**config.mk**
```make
export PLATFORM = ihp-sg13g2
export DESIGN_NAME = operand_fetch_stage_flat
export DESIGN_NICKNAME = d
export VERILOG_FILES = /design/src/rtl/operand_fetch_stage_pkg.sv /design/src/rtl/operand_fetch_stage_if.sv /design/src/rtl/operand_fetch_stage_regfile_2r1w.sv /design/src/rtl/operand_fetch_stage.sv /design/src/flat_wrapper.sv
export SDC_FILE = /design/constraint.sdc
export NUM_CORES = 2
export LEC_CHECK = 0
export ABC_AREA = 1
export BUFFER_PORTS_ARGS = -buffer_cell sg13g2_buf_1
export CORE_AREA = 18 18 578 581
export CTS_BUF_LIST = sg13g2_buf_4 sg13g2_buf_8
export CTS_CLUSTER_SIZE = 5
export DETAILED_ROUTE_END_ITERATION = 16
export DIE_AREA = 0 0 596 599
export MAX_ROUTING_LAYER = Metal4
export PLACE_DENSITY = 0.53
export SLEW_MARGIN = 10
export SYNTH_ARGS = -nofsm -noshare
export SYNTH_HDL_FRONTEND = slang
export SYNTH_SLANG_ARGS = --single-unit
```
**constraint.sdc**
```tcl
create_clock -name clk -period 31.1 [get_ports clk]
set_input_delay 4.665 -clock clk [delete_from_list [all_inputs] [get_ports clk]]
set_output_delay 4.665 -clock clk [all_outputs]
set_load 0.01 [all_outputs]
```
**src/rtl/operand_fetch_stage_pkg.sv**
```systemverilog
// operand_fetch_stage_pkg: shared widths, ALU opcodes, operand record and sign-extension helper
package operand_fetch_stage_pkg;
  localparam int DATA_W = 32;
  localparam int ADDR_W = 5;
  localparam int IMM_W = 16;
  localparam int NREG = 2**ADDR_W;
  localparam logic [2:0] ALU_AND = 3'd0;
  localparam logic [2:0] ALU_OR = 3'd1;
  localparam logic [2:0] ALU_ADD = 3'd2;
  localparam logic [2:0] ALU_SUB = 3'd6;
  localparam logic [2:0] ALU_SLT = 3'd7;
  typedef struct packed {
    logic [DATA_W-1:0] a;
    logic [DATA_W-1:0] b;
    logic [2:0] ctr;
    logic [ADDR_W-1:0] rd;
    logic rd_we;
  } op_t;
  function automatic logic [DATA_W-1:0] sext(input logic [IMM_W-1:0] x);
    return {{(DATA_W-IMM_W){x[IMM_W-1]}}, x};
  endfunction
endpackage

```
**src/rtl/operand_fetch_stage_if.sv**
```systemverilog
// operand_fetch_stage_if: request, operand, writeback and scoreboard bundle
interface operand_fetch_stage_if;
  import operand_fetch_stage_pkg::*;
  logic req_valid;
  logic req_ready;
  logic [ADDR_W-1:0] rs;
  logic [ADDR_W-1:0] rt;
  logic [ADDR_W-1:0] rd;
  logic rd_we;
  logic [IMM_W-1:0] imm;
  logic use_imm;
  logic [2:0] alu_ctr_in;
  logic op_valid;
  logic op_ready;
  logic [DATA_W-1:0] A;
  logic [DATA_W-1:0] B;
  logic [2:0] ALU_Ctr;
  logic [ADDR_W-1:0] op_rd;
  logic op_rd_we;
  logic wb_we;
  logic [ADDR_W-1:0] wb_addr;
  logic [DATA_W-1:0] wb_data;
  logic [NREG-1:0] busy;
  modport master (
    output req_valid, rs, rt, rd, rd_we, imm, use_imm, alu_ctr_in, op_ready, wb_we, wb_addr, wb_data,
    input req_ready, op_valid, A, B, ALU_Ctr, op_rd, op_rd_we, busy
  );
  modport slave (
    input req_valid, rs, rt, rd, rd_we, imm, use_imm, alu_ctr_in, op_ready, wb_we, wb_addr, wb_data,
    output req_ready, op_valid, A, B, ALU_Ctr, op_rd, op_rd_we, busy
  );
endinterface

```
**src/rtl/operand_fetch_stage_regfile_2r1w.sv**
```systemverilog
// regfile_2r1w: two async read ports with write bypass, one sync write port, r0 hardwired to zero
module regfile_2r1w
  import operand_fetch_stage_pkg::*;
(
  input logic clk,
  input logic rst,
  input logic we,
  input logic [ADDR_W-1:0] waddr,
  input logic [DATA_W-1:0] wdata,
  input logic [ADDR_W-1:0] ra,
  input logic [ADDR_W-1:0] rb,
  output logic [DATA_W-1:0] rdata_a,
  output logic [DATA_W-1:0] rdata_b
);
  logic [NREG-1:0][DATA_W-1:0] mem_q, mem_d;
  always_comb begin
    mem_d = mem_q;
    if (we && waddr != '0) mem_d[waddr] = wdata;
    rdata_a = ra == '0 ? '0 : (we && waddr == ra) ? wdata : mem_q[ra];
    rdata_b = rb == '0 ? '0 : (we && waddr == rb) ? wdata : mem_q[rb];
  end
  always_ff @(posedge clk or posedge rst)
    if (rst) mem_q <= '0;
    else mem_q <= mem_d;
endmodule

```
**src/rtl/operand_fetch_stage.sv**
```systemverilog
// operand_fetch_stage: register read, bypass, busy scoreboard and registered operand handoff to the ALU
module operand_fetch_stage
  import operand_fetch_stage_pkg::*;
(
  input logic clk,
  input logic rst,
  operand_fetch_stage_if.slave bus
);
  logic [DATA_W-1:0] rdata_a, rdata_b;
  logic [NREG-1:0] busy_q, busy_d, eff_busy;
  logic op_valid_q, op_valid_d, hazard, ready, accept;
  op_t op_q, op_d;
  regfile_2r1w u_rf (
    .clk(clk),
    .rst(rst),
    .we(bus.wb_we),
    .waddr(bus.wb_addr),
    .wdata(bus.wb_data),
    .ra(bus.rs),
    .rb(bus.rt),
    .rdata_a(rdata_a),
    .rdata_b(rdata_b)
  );
  always_comb begin
    eff_busy = busy_q & ~(bus.wb_we ? NREG'(1) << bus.wb_addr : '0);
    hazard = bus.req_valid & (eff_busy[bus.rs] | (~bus.use_imm & eff_busy[bus.rt]) | (bus.rd_we & eff_busy[bus.rd]));
    ready = (~op_valid_q | bus.op_ready) & ~hazard;
    accept = bus.req_valid & ready;
    busy_d = eff_busy | (accept & bus.rd_we & (bus.rd != '0) ? NREG'(1) << bus.rd : '0);
    op_valid_d = accept | (op_valid_q & ~bus.op_ready);
    op_d = accept ? op_t'{a: rdata_a, b: bus.use_imm ? sext(bus.imm) : rdata_b, ctr: bus.alu_ctr_in, rd: bus.rd, rd_we: bus.rd_we} : op_q;
  end
  always_ff @(posedge clk or posedge rst)
    if (rst) begin
      busy_q <= '0;
      op_valid_q <= 1'b0;
      op_q <= '0;
    end else begin
      busy_q <= busy_d;
      op_valid_q <= op_valid_d;
      op_q <= op_d;
    end
  assign bus.req_ready = ready;
  assign bus.op_valid = op_valid_q;
  assign bus.A = op_q.a;
  assign bus.B = op_q.b;
  assign bus.ALU_Ctr = op_q.ctr;
  assign bus.op_rd = op_q.rd;
  assign bus.op_rd_we = op_q.rd_we;
  assign bus.busy = busy_q;
endmodule

```
**src/flat_wrapper.sv**
```systemverilog
// flat-port wrapper written by rule: the top's interface ports become plain ports
module operand_fetch_stage_flat import operand_fetch_stage_pkg::*;
  (clk, rst, bus_req_valid, bus_rs, bus_rt, bus_rd, bus_rd_we, bus_imm, bus_use_imm, bus_alu_ctr_in, bus_op_ready, bus_wb_we, bus_wb_addr, bus_wb_data, bus_req_ready, bus_op_valid, bus_A, bus_B, bus_ALU_Ctr, bus_op_rd, bus_op_rd_we, bus_busy);
  operand_fetch_stage_if bus_i ();
  input logic clk;
  input logic rst;
  input wire logic [$bits(bus_i.req_valid)-1:0] bus_req_valid;
  input wire logic [$bits(bus_i.rs)-1:0] bus_rs;
  input wire logic [$bits(bus_i.rt)-1:0] bus_rt;
  input wire logic [$bits(bus_i.rd)-1:0] bus_rd;
  input wire logic [$bits(bus_i.rd_we)-1:0] bus_rd_we;
  input wire logic [$bits(bus_i.imm)-1:0] bus_imm;
  input wire logic [$bits(bus_i.use_imm)-1:0] bus_use_imm;
  input wire logic [$bits(bus_i.alu_ctr_in)-1:0] bus_alu_ctr_in;
  input wire logic [$bits(bus_i.op_ready)-1:0] bus_op_ready;
  input wire logic [$bits(bus_i.wb_we)-1:0] bus_wb_we;
  input wire logic [$bits(bus_i.wb_addr)-1:0] bus_wb_addr;
  input wire logic [$bits(bus_i.wb_data)-1:0] bus_wb_data;
  output wire logic [$bits(bus_i.req_ready)-1:0] bus_req_ready;
  output wire logic [$bits(bus_i.op_valid)-1:0] bus_op_valid;
  output wire logic [$bits(bus_i.A)-1:0] bus_A;
  output wire logic [$bits(bus_i.B)-1:0] bus_B;
  output wire logic [$bits(bus_i.ALU_Ctr)-1:0] bus_ALU_Ctr;
  output wire logic [$bits(bus_i.op_rd)-1:0] bus_op_rd;
  output wire logic [$bits(bus_i.op_rd_we)-1:0] bus_op_rd_we;
  output wire logic [$bits(bus_i.busy)-1:0] bus_busy;
  assign bus_i.req_valid = bus_req_valid;
  assign bus_i.rs = bus_rs;
  assign bus_i.rt = bus_rt;
  assign bus_i.rd = bus_rd;
  assign bus_i.rd_we = bus_rd_we;
  assign bus_i.imm = bus_imm;
  assign bus_i.use_imm = bus_use_imm;
  assign bus_i.alu_ctr_in = bus_alu_ctr_in;
  assign bus_i.op_ready = bus_op_ready;
  assign bus_i.wb_we = bus_wb_we;
  assign bus_i.wb_addr = bus_wb_addr;
  assign bus_i.wb_data = bus_wb_data;
  assign bus_req_ready = bus_i.req_ready;
  assign bus_op_valid = bus_i.op_valid;
  assign bus_A = bus_i.A;
  assign bus_B = bus_i.B;
  assign bus_ALU_Ctr = bus_i.ALU_Ctr;
  assign bus_op_rd = bus_i.op_rd;
  assign bus_op_rd_we = bus_i.op_rd_we;
  assign bus_busy = bus_i.busy;
  operand_fetch_stage u_core (.clk(clk), .rst(rst), .bus(bus_i));
endmodule
```
==> flow_summary.yaml <==
die:
  pin_count: 185
  nWellTaps: 0
  core.rowCount: 148
  dieArea_um2: 357000
  start_util_pct: 34.91
  fp.dieH_um: 599
  core_um2: 313100
  die_w_um: 596
logic_synthesis:
  synth_cells: 7599
  yosysMostFrequentCell: "o21ai_1"
  synth.yosys.seq_area_share_pct: 49.21
  yosysWarnings: 1
  ys_top_cells_by_count: "o21ai_1 (1740), nand2_1 (1475), dfrbpq_1 (1098)"
  netlist.area_leader.share_pct: 49.21
  ys_types: 34
  ys.flop_type: "dfrbpq_1"
  syn-cell-area_um2: 109300
  syn_avg_cell_area_um2: 14.38
  synth_area_leader_cell: "dfrbpq_1"
  synth_seq_cells: 1098
  synthTopCellsByArea: "dfrbpq_1 (49%), o21ai_1 (14%), nand2_1 (9.8%)"
  synthesis.nets: 7677
pwr:
  power_density_nw_per_um2: 33.36
  switchingPower_uw: 906.5
  pwr-share-seq_pct: 60.1
  power.share.clock_pct: 27.3
  leakage_nw: 12570
  p_comb_share_pct: 12.6
  swShare_pct: 22.68
  internal_power_mw: 3.077
  ir_worst_vdd_uv: 2473
sta:
  tightest_slew_ns: 1.005
  fmax_mhz: 84.77
  drv_slew: 0
  post-route-min-period_ns: 11.80
  setup_viol: 0
  fin_crit_sh_pct: 37.93
  fin_setup_tns_ns: 0
  drv_fanout: 2
  max_slew_margin_pct: 59.93
  finalHoldViolCount: 0
  finalClockSkew_ns: 0.02737
  rsz0062_at_grt: "false"
clock_network:
  tritoncts: "done"
  clkSinkCount: 1098
  cts.path.max_buffers: 4
  hold_buffers: 0
  htreeDepth: 5
  cts_setup_buffers: 0
  cts_root_buffer: "buf_8"
  path_clk_slew_ns: 0.03
  cts_buffers: 269
  clock_latency_ns: 0.53
  cts_resized: 0
layout:
  area_growth_pct: 9.581
  fill_cells: 20210
  final_cell_area_um2: 119800
  stdcell_count: 8525
  drive_gt1_share_pct: 4.061
  nets: 8595
routing:
  drt_wl_total_um: 382900
  drcViolationCount: 0
  wl_per_cell_um: 44.91
  viasPerCell: 7.493
  dr.first_iter.drc_count: 5991
  drt-pass1-iter-count: 5
  ant_nets: 0
  via_count: 63880
global_routing:
  grt_start_max_net_pins: 17
  grt_remaining_overflow: 0
  antenna_found_initial: 3
  grt_usage_pct: 18.29
  grt_pass1_vias: 60730
  grt.metal4_usage_pct: 0.6470
  grt-busiest-layer: "Metal2"
  metal3_usage_pct: 22.91
  grt_util_metal2_pct: 30.28
  grt_pass1_wl_um: 532700
critical_path:
  critPathLaunch: "bus_rs[2]"
  crit_arrival_ns: 7.13
  critPathCaptureType: "output pin"
  cp_max_fo: 8
  cp-start-kind: "input port"
  cp.required_ns: 26.44
  timing.rr.start: "u_core.bus.busy[0]"
  critical_path_class: "input port to output pin"
placed_design:
  numPortBuffers: 184
  hpwlAfterDp_um: 297900
  dp.cells: 8246
  placed_area_um2: 113300
  gp_congestion: 0.6876
run_status:
  violations: "max-fanout violations"
  status: "finished with violations"
worst_hold_path:
  hp-class: "register to register"
  min_from: "u_core.bus.B[2]"
flow_run:
  maxCapViolCount: 0
[kinds of logic (layout without fill, tap and decap cells)]
kind of cell           after synthesis  in the layout  share of synthesized area, %
XOR/XNOR                             5              5                       0.06640
AO/OA/AOI/OAI                     2973           2973                         25.71
buffers and inverters             1170           2091                         7.797
other                                0              5                             0
flip-flops                        1098           1098                         49.21
AND/OR/NAND/NOR                   2339           2339                         16.98
multiplexers                        14             14                        0.2324
[power by group through the flow]
| stage | clock [mW] | sequential, mW | combinational [mW] |
|---|---|---|---|
| after global routing | 1.13 | 2.42 | 0.554 |
| after detailed placement | 0 | 2.41 | 0.490 |
| after floorplan | 0 | 2.52 | 0.315 |
| after global placement | 0 | 2.41 | 0.483 |
| after CTS | 1.07 | 2.40 | 0.491 |
| final | 1.09 | 2.40 | 0.502 |
[state kept, by name, indices dropped and copies added, names as in the netlist]
| register | flops |
|---|---|
| u_core.bus.op_rd | 5 |
| u_core.bus.A | 32 |
| u_core.bus.op_valid | 1 |
| u_core.bus.busy | 32 |
| u_core.bus.B | 32 |
| u_core.bus.ALU_Ctr | 3 |
| u_core.bus.op_rd_we | 1 |
| u_core.u_rf.mem_q | 992 |
[cells in the final DEF (no fill, tap or decap), drive strengths merged, types with 9 or more instances in the layout]
cell type  netlist  final
dfrbpq        1098   1098
nand3b          19     19
mux2            14     14
o21ai         1740   1740
nor4             9      9
a21oi          837    837
inv            394    395
buf            776   1696
a21o            46     46
nor2b           15     15
nor2           158    158
nand2b          64     64
nand3          473    473
a22oi          258    258
nand4           22     22
nand2         1518   1518
a221oi          92     92
nor3            34     34
and2            24     24
[critical path: stages]
cell	delay, ns
buf_1	0.09
inv_2	0.06
nor2_1	0.56
inv_2	0.44
buf_1	0.35
a21oi_1	0.13
nor3_1	0.06
nand2_1	0.07
nand3_1	0.12
nand3_1	0.07
nand2_1	0.13
nor2_2	0.12
nand2_1	0.07
a22oi_1	0.08
buf_1	0.11
[metal layers]
| layer | part of all wire (%) | routed length [µm] |
|---|---|---|
| Metal3 | 47 | 181800 |
| Metal2 | 45 | 173800 |
| Metal4 | 7.1 | 27260 |
| Metal5 | 0 | 0 |
[stage by stage]
step                power, mW  setup slack [ns]  util [%]  hold WS, ns
finish                  3.996             19.30     38.26       0.2867
global route            4.109             19.27     38.26       0.2978
floorplan               2.830             7.850         -       0.2679
CTS                     3.960             19.46     38.25       0.2885
detailed placement      2.900             19.46     36.19       0.2801
global placement        2.893             19.46     36.19       0.2773
[worst paths after layout]
kind / end / slack, ns / depth (start not counted)
worst max-delay path: bus_req_ready / 19.30 / 15
worst min-delay path: u_core.bus.B[2] / 0.29 / 2
worst max register to register: u_core.bus.A[24] / 28.05 / 21
worst min register to register: u_core.bus.B[2] / 0.29 / 2
max in group asynchronous: u_core.u_rf.mem_q[311] / 23.80 / 12
min in group asynchronous: u_core.u_rf.mem_q[945] / 4.68 / 2
[final cells by class]
cell class,instances,area [µm²],share of cell area [%]
Sequential cell,1098,53790,44.91
Clock buffer,273,6439,5.376
Antenna cell,5,27.22,0.02272
Multi-Input combinational cell,5331,47000,39.24
Timing Repair Buffer,1423,10330,8.622
Clock inverter,1,7.258,0.006059
Inverter,394,2194,1.831
Note: power is estimated with default switching activity, not from simulation.
